File: config.mk
export PLATFORM = ihp-sg13g2
export DESIGN_NAME = mul_arbiter
export DESIGN_NICKNAME = d
export VERILOG_FILES = /design/src/rtl/mul_arb_pkg.sv /design/src/rtl/mul_arb_rr.sv /design/src/rtl/mul_arbiter.sv
export SDC_FILE = /design/constraint.sdc
export NUM_CORES = 1
export LEC_CHECK = 0
export ABC_AREA = 1
export BUFFER_PORTS_ARGS = -buffer_cell sg13g2_buf_2
export CORE_UTILIZATION = 50
export CTS_CLUSTER_DIAMETER = 30
export DETAILED_ROUTE_END_ITERATION = 7
export PLACE_DENSITY_LB_ADDON = 0.08
export SLEW_MARGIN = 10
export SYNTH_ARGS = -nofsm -noshare
export SYNTH_HDL_FRONTEND = slang
export SYNTH_HIERARCHICAL = 1
export SYNTH_SLANG_ARGS = --single-unit
File: constraint.sdc
create_clock -name clk -period 2.3 [get_ports clk]
set_clock_uncertainty 0.1 [all_clocks]
set_input_delay 0.23 -clock clk [delete_from_list [all_inputs] [get_ports clk]]
set_output_delay 0.23 -clock clk [all_outputs]
set_load 0.02 [all_outputs]
File: src/rtl/mul_arb_pkg.sv
// Shared types for the Booth-multiplier arbiter: FSM state encoding and requester count.
package mul_arb_pkg;
    localparam int N_REQ = 2;

    typedef enum logic [1:0] {
        IDLE  = 2'b00,
        START = 2'b01,
        WAIT  = 2'b10,
        RESP  = 2'b11
    } arb_state_t;
endpackage

File: src/rtl/mul_arb_rr.sv
// Two-way round-robin picker: on a tie the requester that was not served last wins.
module mul_arb_rr
    import mul_arb_pkg::*;
(
    input  logic [N_REQ-1:0] req,
    input  logic             last,
    output logic [N_REQ-1:0] win
);
    always_comb begin
        win = '0;
        case (req)
            2'b01:   win = 2'b01;
            2'b10:   win = 2'b10;
            2'b11:   win = last ? 2'b01 : 2'b10;
            default: win = '0;
        endcase
    end
endmodule

File: src/rtl/mul_arbiter.sv
// Shares one Booth multiplier core between two requesters (req/gnt in, done/ack out).
// Optional WAIT-state watchdog enabled with `define MUL_ARB_WDOG_EN.
module mul_arbiter
    import mul_arb_pkg::*;
#(
    parameter int WIDTH = 4,
    parameter int TMO   = 12
) (
    input  logic                   clk,
    input  logic                   reset,
    input  logic [N_REQ-1:0]       req,
    input  logic [2*WIDTH-1:0]     a_in,
    input  logic [2*WIDTH-1:0]     b_in,
    output logic [N_REQ-1:0]       gnt,
    output logic [N_REQ-1:0]       done,
    input  logic [N_REQ-1:0]       ack,
    output logic [2*WIDTH-1:0]     res,
    output logic                   err,
    output logic                   mul_start,
    output logic [WIDTH-1:0]       mul_a,
    output logic [WIDTH-1:0]       mul_b,
    input  logic                   mul_fin,
    input  logic [2*WIDTH-1:0]     mul_p
);
    arb_state_t       state_q, state_d;
    logic             owner;
    logic             last;
    logic [N_REQ-1:0] win;
    logic             wd_exp;

    mul_arb_rr u_rr (
        .req  (req),
        .last (last),
        .win  (win)
    );

`ifdef MUL_ARB_WDOG_EN
    localparam int CW = $clog2(TMO + 1);
    logic [CW-1:0] wd_cnt;
    logic          err_q;

    assign wd_exp = (wd_cnt == CW'(TMO - 1));
    assign err    = err_q;

    // Expiry only matters when the core is silent; a finish in the same cycle wins.
    always_ff @(posedge clk) begin
        if (reset) begin
            wd_cnt <= '0;
            err_q  <= 1'b0;
        end else begin
            case (state_q)
                START: wd_cnt <= '0;
                WAIT: begin
                    if (mul_fin)     err_q  <= 1'b0;
                    else if (wd_exp) err_q  <= 1'b1;
                    else             wd_cnt <= wd_cnt + 1'b1;
                end
                default: ;
            endcase
        end
    end
`else
    assign wd_exp = 1'b0;
    assign err    = 1'b0;
`endif

    always_ff @(posedge clk) begin
        if (reset) state_q <= IDLE;
        else       state_q <= state_d;
    end

    always_comb begin
        state_d = state_q;
        case (state_q)
            IDLE:  if (|req) state_d = START;
            START: state_d = WAIT;
            WAIT:  if (mul_fin || wd_exp) state_d = RESP;
            RESP:  if (ack[owner]) state_d = IDLE;
            default: state_d = IDLE;
        endcase
    end

    always_comb begin
        gnt       = '0;
        done      = '0;
        mul_start = 1'b0;
        case (state_q)
            START: begin
                gnt[owner] = 1'b1;
                mul_start  = 1'b1;
            end
            RESP:    done[owner] = 1'b1;
            default: ;
        endcase
    end

    // Operand/owner capture, result capture and round-robin pointer update.
    always_ff @(posedge clk) begin
        if (reset) begin
            owner <= 1'b0;
            last  <= 1'b1;
            mul_a <= '0;
            mul_b <= '0;
            res   <= '0;
        end else begin
            case (state_q)
                IDLE: if (|req) begin
                    owner <= win[1];
                    mul_a <= win[1] ? a_in[WIDTH +: WIDTH] : a_in[0 +: WIDTH];
                    mul_b <= win[1] ? b_in[WIDTH +: WIDTH] : b_in[0 +: WIDTH];
                end
                WAIT: begin
                    if (mul_fin)     res <= mul_p;
                    else if (wd_exp) res <= '0;
                end
                RESP: if (ack[owner]) last <= owner;
                default: ;
            endcase
        end
    end
endmodule

==> run_results.csv, run 1 <==
group,metric,value,unit
clocking,postCtsHoldBufs,0,
sta,hold_violations,0,
sta,number_of_max_fanout_violations_in_the_final_report,0,
run_status,status,"completed",
sta,maxSlewHeadroom,94.2,%
layout,layout-drive-gt1-share,25.2,%
drt,drt_iter0_markers,61,
setup_path,setup.worst_path.class,"flop to primary output",
floorplanning,floorplan.io_pins,53,
setup_path,cp.required,1970,ps
grt,overflow_left_after_global_routing,0,
clocking,clk_transition_reported_paths,60,ps
drt,drt_pre_antenna_iters,4,
drt,wire_per_inst,17.5,um
floorplanning,core-area,3920,um2
power,p_leak,83.2,nW
power,report.power.total,0.000797,W
drt,postRouteAntennaNets,0,
floorplanning,nWellTaps,0,
sta,final.period_utilization,50.2,%
grt,grt_pass1_wl,6830,um
layout,insertedDiodeCount,0,
placement,hpwlAfterDp,3730,um
placement,place_congestion,0.515,
sta,maxClockFrequency,866,MHz
floorplanning,initial_standard_cell_utilization_of_the_core,54.6,%
sta,maxSlewViolCount,0,
power,power.density,287,nW/um2
sta,timing.final.crit_period,1150,ps
run,drv.max_cap_violation_count,0,
drt,via_count,1156,
logic_synthesis,synth_warnings,4,
power,netSwitchingPower,0.000180,W
setup_path,start_kind,"flop",
power,share_clk_of_total_power,14.6,%
grt,grt.total_usage,6.40,%
logic_synthesis,post_synth_inst_count,173,
sta,final-setup-viol-count,0,
power,power.switching_fraction,22.6,%
sta,grt_setup_unrepaired,"no",
drt,detail_route.wirelength,4390,um
min_path,hold_path_class,"input port to flop",
clocking,post-cts-setup-buffer-count,0,
layout,post-route-util,71.0,%
clocking,max-clock-path-buffers,2,
layout,design.final.nets,283,
logic_synthesis,syn_avg_cell_area,12.4,um2
clocking,clk-insertion-delay-late,190,ps
layout,syn2layout_area_growth,29.9,%
placement,io_port_bufs,51,
grt,first_global_vias,1147,
setup_path,startpoint,"state_q[0]$_SDFFE_PP0P_",
clocking,post_cts.resized_instances,0,
setup_path,regToRegStartpoint,"state_q[1]$_SDFFE_PP0P_",
power,ir_drop,3970,uV
grt,maximum_number_of_pins_on_one_net_before_global_route_repair,9,
drt,remaining_drc_errors,0,
power,combinationalPowerShare,20.1,%
floorplanning,die_width,100,um
power,p_int,0.000617,W
clocking,h-tree-depth,2,
sta,worst_pin_slew,146,ps
clocking,clkSinkCount,20,
floorplanning,die_area,10100,um2
logic_synthesis,syn_area,2140,um2
setup_path,crit_arrival,820,ps
drt,drt_via_density,4.62,
clocking,cts.root.buffer_cell,"sg13g2_buf_2",
clocking,numCtsBuffers,5,
floorplanning,dieHeight,100,um
grt,grt_antenna_before_repair,0,
sta,fin_setup_tns,0,ps
floorplanning,floorplan.rows,16,
clocking,cts_tree,"built",
power,p_seq_share,65.3,%
min_path,hold_path.startpoint,"reset",
layout,fillers,208,
setup_path,worst-path-max-fanout,5,
setup_path,worstSetupEndpointType,"primary output",
-- critical path, cell delays in order, from the launching register on --
cell and delay (ps):
sg13g2_dfrbpq_1 250, sg13g2_inv_1 110, sg13g2_nor3_1 140, sg13g2_buf_2 130
-- final timing paths --
check | to | cells past startpoint | slack, ps
worst min-delay path | res[5]$_SDFFE_PP0P_ | 2 | 80
worst min register to register | res[2]$_SDFFE_PP0P_ | 2 | 200
worst max register to register | res[7]$_SDFFE_PP0P_ | 6 | 1230
worst max-delay path | gnt[1] | 3 | 1150
-- power groups by stage --
stage / registers (W) / logic, W / clock network, W
floorplan: 0.000540 / 0.0000879 / 0
global route: 0.000521 / 0.000181 / 0.000139
global placement: 0.000527 / 0.000157 / 0
CTS: 0.000520 / 0.000161 / 0.000123
finish: 0.000520 / 0.000160 / 0.000117
detailed placement: 0.000528 / 0.000160 / 0
-- layout make-up --
type / instances / area [um2] / share of cell area, %
inverter: 32 / 185 / 6.65
sequential: 20 / 980 / 35.2
tie: 21 / 152 / 5.48
clock buffer: 5 / 45.4 / 1.63
timing repair buffer: 58 / 513 / 18.5
multi-input combinational: 114 / 905 / 32.6
-- cells in the final DEF (no fill, tap or decap), drive strengths merged --
cell and n:
tiehi 20, nand2b 2, nor3 2, inv 32, dfrbpq 20, tielo 1, and2 1, buf 63
a21oi 10, nor2 29, nor2b 8, nand2 52, nand3 10
-- stage by stage --
stage	cells	hold WS (ps)	setup WS, ps	cell area [um2]
after floorplan	192	167	1370	2280
after global placement	245	187	1220	2740
after detailed placement	245	193	1160	2740
after CTS	250	74.7	1130	2780
after global routing	250	61.8	1060	2780
final	250	83.0	1150	2780
-- sequential cells by signal (all words and copies together) (netlist names) --
name / count
mul_b: 4
state_q: 2
mul_a: 4
owner: 1
last: 1
res: 8
-- layer usage --
metal,wire (um),track usage (%),vias up
Metal5,0,0,-
Metal4,111,0.247,0
Metal3,1720,8.93,19
Metal2,2550,17.5,481
Metal1,-,-,656
Note: power is estimated with default switching activity, not from simulation.
==> inputs of run 2 (changes only) <==
==> constraint.sdc (replaced) <==
create_clock -name clk -period 1.1 [get_ports clk]
set_clock_uncertainty 0.1 [all_clocks]
set_input_delay 0.11 -clock clk [delete_from_list [all_inputs] [get_ports clk]]
set_output_delay 0.11 -clock clk [all_outputs]
set_load 0.02 [all_outputs]
==> run_results.csv, run 2 (synthesis results as in run 1) <==
group,metric,value,unit
run_status,status,"completed",
floorplanning,die_area,10100,um2
drt,wire_per_inst,18.2,um
clocking,cts_tree,"built",
setup_path,cp_slowest_cell,"sg13g2_dfrbpq_1",
drt,via_count,1189,
clocking,max-clock-path-buffers,2,
setup_path,timing.reg2reg.worst_path_depth,7,
layout,largest_register,"res",
floorplanning,nWellTaps,0,
drt,detail_route.wirelength,4690,um
setup_path,critical_path_buf_inv_count,2,
drt,postRouteAntennaNets,0,
floorplanning,initial_standard_cell_utilization_of_the_core,54.6,%
grt,grt_pass1_wl,7400,um
placement,dp_cells,246,
layout,finish.cell_count_without_fillers,258,
sta,setup_slack,85.4,ps
sta,hold_violations,0,
sta,maxSlewHeadroom,93.4,%
floorplanning,dieHeight,100,um
drt,drt_via_density,4.61,
drt,remaining_drc_errors,0,
floorplanning,floorplan.rows,16,
run,drv.max_cap_violation_count,0,
clocking,clk-insertion-delay-late,190,ps
sta,timing.final.crit_period,1010,ps
min_path,hold-path-cell-count,3,
clocking,h-tree-depth,2,
clocking,post-cts-setup-buffer-count,0,
drt,drt_iter0_markers,78,
layout,layout-drive-gt1-share,25.2,%
setup_path,path_depth,7,
setup_path,worst-path-max-fanout,8,
layout,most_frequent_cells_in_the_layout,"sg13g2_buf_2 (56), sg13g2_nand2_1 (50), sg13g2_inv_1 (29), sg13g2_nor2_1 (26), sg13g2_tiehi (20)",
layout,post-route-util,74.2,%
grt,overflow_left_after_global_routing,0,
placement,place_congestion,0.515,
setup_path,cp.required,1070,ps
setup_path,start_kind,"flop",
setup_path,setup.worst_path.class,"flop to flop",
sta,number_of_max_fanout_violations_in_the_final_report,0,
sta,worst_pin_slew,165,ps
floorplanning,floorplan.io_pins,53,
layout,layout.cells.most_common,"sg13g2_buf_2",
layout,design.final.nets,291,
clocking,clkSinkCount,20,
clocking,cts.root.buffer_cell,"sg13g2_buf_2",
grt,grt_antenna_before_repair,0,
placement,hpwlAfterDp,3820,um
floorplanning,die_width,100,um
sta,maxSlewViolCount,0,
power,power.density,582,nW/um2
grt,maximum_number_of_pins_on_one_net_before_global_route_repair,9,
setup_path,crit_arrival,980,ps
sta,maxClockFrequency,986,MHz
layout,post-route-cell-area,2910,um2
power,ir_drop,4980,uV
drt,drt_pre_antenna_iters,4,
clocking,numCtsBuffers,5,
min_path,hold_path_class,"input port to flop",
setup_path,worst_path_most_repeated_cell,"sg13g2_nand2_1",
placement,placedInstanceArea,2740,um2
setup_path,worstSetupEndpointType,"flop",
clocking,clk_transition_reported_paths,60,ps
layout,largestRegisters,"res (8), mul_a (4), mul_b (4)",
layout,syn2layout_area_growth,35.8,%
placement,post-place-ws,73.0,ps
grt,first_global_vias,1201,
floorplanning,core-area,3920,um2
sta,final.period_utilization,92.2,%
sta,fin_setup_tns,0,ps
setup_path,critical-path-max-stage-delay,200,ps
layout,insertedDiodeCount,0,
setup_path,critical_path.cell_chain,"a21oi_1, buf_1, nand2_1, inv_1, nor2_1, nand2_1, nor2b_1",
sta,grt_setup_unrepaired,"no",
layout,largest_reg_flops,8,
setup_path,critical-path-top-delay-family,"simple AND/OR/NAND/NOR gates",
power,p_leak,79.5,nW
sta,final-setup-viol-count,0,
placement,io_port_bufs,51,
grt,grt.total_usage,6.93,%
[run 2: cell types whose count changed in the layout (fill, tap and decap cells not counted)]
cell                  previous run  this run
sg13g2_dfrbpq_1                 20        19
sg13g2_buf_1                     7         8
sg13g2_inv_1                    30        29
sg13g2_dlygate4sd3_1             0         7
sg13g2_inv_2                     0         1
sg13g2_dfrbpq_2                  0         1
[run 2: final timing paths]
path / startpoint / to / slack (ps)
setup / recovery: last$_SDFFE_PP1P_ / mul_b[1]$_SDFFE_PP0P_ / 90
hold reg to reg: res[4]$_SDFFE_PP0P_ / res[4]$_SDFFE_PP0P_ / 210
hold / removal: mul_p[7] / res[7]$_SDFFE_PP0P_ / 10
setup reg to reg: last$_SDFFE_PP1P_ / mul_b[1]$_SDFFE_PP0P_ / 90
[run 2: final cells by class]
type	instances	area, um2
repair buffers	66	635
inverters	32	187
fillers	194	1010
tie cells	21	152
clock buffers	5	45.4
flip-flops and latches	20	982
multi-input cells	114	905
[run 2: worst register-to-register path, delay by kind of cell, from the launching register on]
| kind | cells | stage delay, ps |
|---|---|---|
| simple gates | 4 | 250 |
| compound gates | 1 | 110 |
| flops | 1 | 200 |
| buf+inv | 2 | 230 |
[run 2: report_power, final]
part | internal, W | switching (W)
clock network | 0.0000907 | 0.000158
registers | 0.00106 | 0.0000294
logic | 0.000156 | 0.000199
[run 2: stage by stage]
step	total power (W)	hold slack, ps
2_1_floorplan	0.00131	128
3_3_place_gp	0.00143	146
3_5_place_dp	0.00144	152
4_1_cts	0.00170	0.247
5_1_grt	0.00178	0.420
6_report	0.00169	14.1
[run 2: layer usage]
layer / routed length [um] / track usage, % / vias to the layer above / share of wire (%)
Metal5: 0 / 0 / - / 0
Metal4: 107 / 0 / 0 / 2.3
Metal3: 1810 / 9.87 / 25 / 39
Metal2: 2770 / 19.0 / 490 / 59
Metal1: - / - / 674 / -
[run 2: repair_timing]
action	in CTS	in global routing
hold buffers	7	0
setup endpoints to repair	0	2
resized for setup	0	2
endpoints found under the hold margin	6	0
==> inputs of run 3 (changes only) <==
--- a/config.mk
+++ b/config.mk
@@ -5,9 +5,9 @@
 export SDC_FILE = /design/constraint.sdc
 export NUM_CORES = 1
 export LEC_CHECK = 0
-export ABC_AREA = 1
+export ABC_AREA = 0
 export BUFFER_PORTS_ARGS = -buffer_cell sg13g2_buf_2
-export CORE_UTILIZATION = 50
+export CORE_UTILIZATION = 48
 export CTS_CLUSTER_DIAMETER = 30
 export DETAILED_ROUTE_END_ITERATION = 7
 export PLACE_DENSITY_LB_ADDON = 0.08
==> run_results.csv, run 3 <==
group,metric,value,unit
clocking,max-clock-path-buffers,2,
sta,final.period_utilization,91.3,%
floorplanning,floorplan.io_pins,53,
floorplanning,core-area,3800,um2
grt,first_global_vias,1018,
layout,design.final.nets,218,
sta,maxClockFrequency,996,MHz
placement,placedInstanceArea,2520,um2
drt,highest-signal-layer,"Metal4",
placement,place_congestion,0.549,
layout,post-route-cell-area,2600,um2
grt,maximum_number_of_pins_on_one_net_before_global_route_repair,9,
clocking,clk_transition_reported_paths,60,ps
sta,timing.final.crit_period,1000,ps
layout,largest_reg_flops,8,
setup_path,worst-path-max-fanout,5,
logic_synthesis,synth_warnings,4,
sta,number_of_max_fanout_violations_in_the_final_report,0,
min_path,hold_path_class,"input port to flop",
logic_synthesis,syn_avg_cell_area,18.0,um2
drt,wire_per_inst,22.6,um
drt,drt_pre_antenna_iters,4,
setup_path,cp.required,890,ps
layout,layout.cells.most_common,"sg13g2_buf_2",
floorplanning,dieHeight,98.6,um
sta,maxSlewViolCount,0,
sta,final-setup-viol-count,0,
clocking,numCtsBuffers,5,
sta,maxSlewHeadroom,93.8,%
clocking,cts_tree,"built",
placement,dp_cells,179,
placement,io_port_bufs,51,
setup_path,worstSetupEndpointType,"primary output",
floorplanning,initial_standard_cell_utilization_of_the_core,51.0,%
grt,overflow_left_after_global_routing,0,
layout,finish.cell_count_without_fillers,185,
drt,via_count,932,
drt,drt_iter0_markers,33,
grt,grt.total_usage,6.40,%
layout,syn2layout_area_growth,34.2,%
logic_synthesis,post_synth_inst_count,108,
sta,fin_setup_tns,0,ps
power,power.density,631,nW/um2
power,p_leak,87.7,nW
drt,metal4RoutedLength,40,um
sta,worst_pin_slew,156,ps
grt,grt_pass1_wl,6500,um
drt,postRouteAntennaNets,0,
drt,remaining_drc_errors,0,
setup_path,start_kind,"flop",
clocking,clkSinkCount,20,
drt,wl_metal2,2150,um
placement,hpwlAfterDp,3400,um
floorplanning,nWellTaps,0,
power,ir_drop,4080,uV
drt,detail_route.wirelength,4190,um
floorplanning,die_area,9720,um2
drt,drt_via_density,5.04,
clocking,clk-insertion-delay-late,190,ps
floorplanning,die_width,98.6,um
logic_synthesis,syn_area,1940,um2
layout,largestRegisters,"res (8), mul_a (4), mul_b (4)",
run,drv.max_cap_violation_count,0,
floorplanning,floorplan.rows,16,
sta,hold_violations,0,
grt,grt_antenna_before_repair,0,
sta,grt_setup_unrepaired,"no",
setup_path,crit_arrival,790,ps
layout,largest_register,"res",
run_status,status,"completed",
layout,insertedDiodeCount,0,
drt,metal3RoutedLength,2000,um
clocking,cts.root.buffer_cell,"sg13g2_buf_2",
layout,layout-drive-gt1-share,35.1,%
layout,fillers,205,
layout,most_frequent_cells_in_the_layout,"sg13g2_buf_2 (58), sg13g2_tiehi (20), sg13g2_nor3_1 (18), sg13g2_dfrbpq_1 (18), sg13g2_mux2_1 (16)",
clocking,h-tree-depth,2,
setup_path,setup.worst_path.class,"flop to primary output",
run 3: cell types whose count changed in the layout (fill, tap and decap cells not counted), moves of 7 or more:
cell,delta
sg13g2_mux2_1,+16
sg13g2_nor2_1,-23
sg13g2_nand3_1,-7
sg13g2_inv_1,-27
sg13g2_nand2_1,-47
sg13g2_nor3_1,+16
run 3: worst paths after layout:
kind              slack [ps]                       to               startpoint  depth (start not counted)
setup reg to reg         110    mul_a[0]$_SDFFE_PP0P_        last$_SDFFE_PP1P_                          5
setup / recovery         100                   gnt[1]  state_q[1]$_SDFFE_PP0P_                          4
hold reg to reg          200    mul_b[1]$_SDFFE_PP0P_    mul_b[1]$_SDFFE_PP0P_                          2
hold / removal            60  state_q[0]$_SDFFE_PP0P_                  mul_fin                          3
run 3: layer usage:
metal | GRT usage [%] | vias to the layer above
Metal5 | 0 | -
Metal4 | 0 | 0
Metal3 | 10.7 | 10
Metal2 | 15.5 | 399
Metal1 | - | 523
run 3: layout make-up:
class / count / area, um2 / share of cell area, %
Tie cell: 21 / 152 / 5.85
Timing Repair Buffer: 61 / 564 / 21.7
Multi-Input combinational cell: 75 / 840 / 32.3
Sequential cell: 20 / 983 / 37.8
Inverter: 3 / 18.1 / 0.697
Clock buffer: 5 / 45.4 / 1.74
run 3: critical path, stage by stage, from the launching register on:
cell and delay (ps):
sg13g2_dfrbpq_2 210, sg13g2_buf_2 100, sg13g2_nor2_1 90, sg13g2_and2_1 100
sg13g2_buf_2 100
run 3: repair_timing:
action,CTS,global route
hold buffers,1,0
hold endpoints to repair,4,0
setup buffers,0,0
setup endpoints to repair,0,8
resized for setup,0,6
run 3: report_power, final:
part / internal, W / switching [W]
Combinational: 0.000152 / 0.000161
Clock: 0.0000906 / 0.000154
Sequential: 0.00106 / 0.0000288
run 3: metrics by stage:
step | total power (W) | setup WS [ps] | util [%] | hold slack (ps)
detailed placement | 0.00140 | 83.0 | 66.3 | 185
global route | 0.00172 | 17.6 | 68.5 | 50.8
finish | 0.00164 | 95.9 | 68.5 | 60.2
floorplan | 0.00129 | 216 | - | 171
global placement | 0.00140 | 109 | 66.3 | 183
CTS | 0.00164 | 16.6 | 67.9 | 47.0
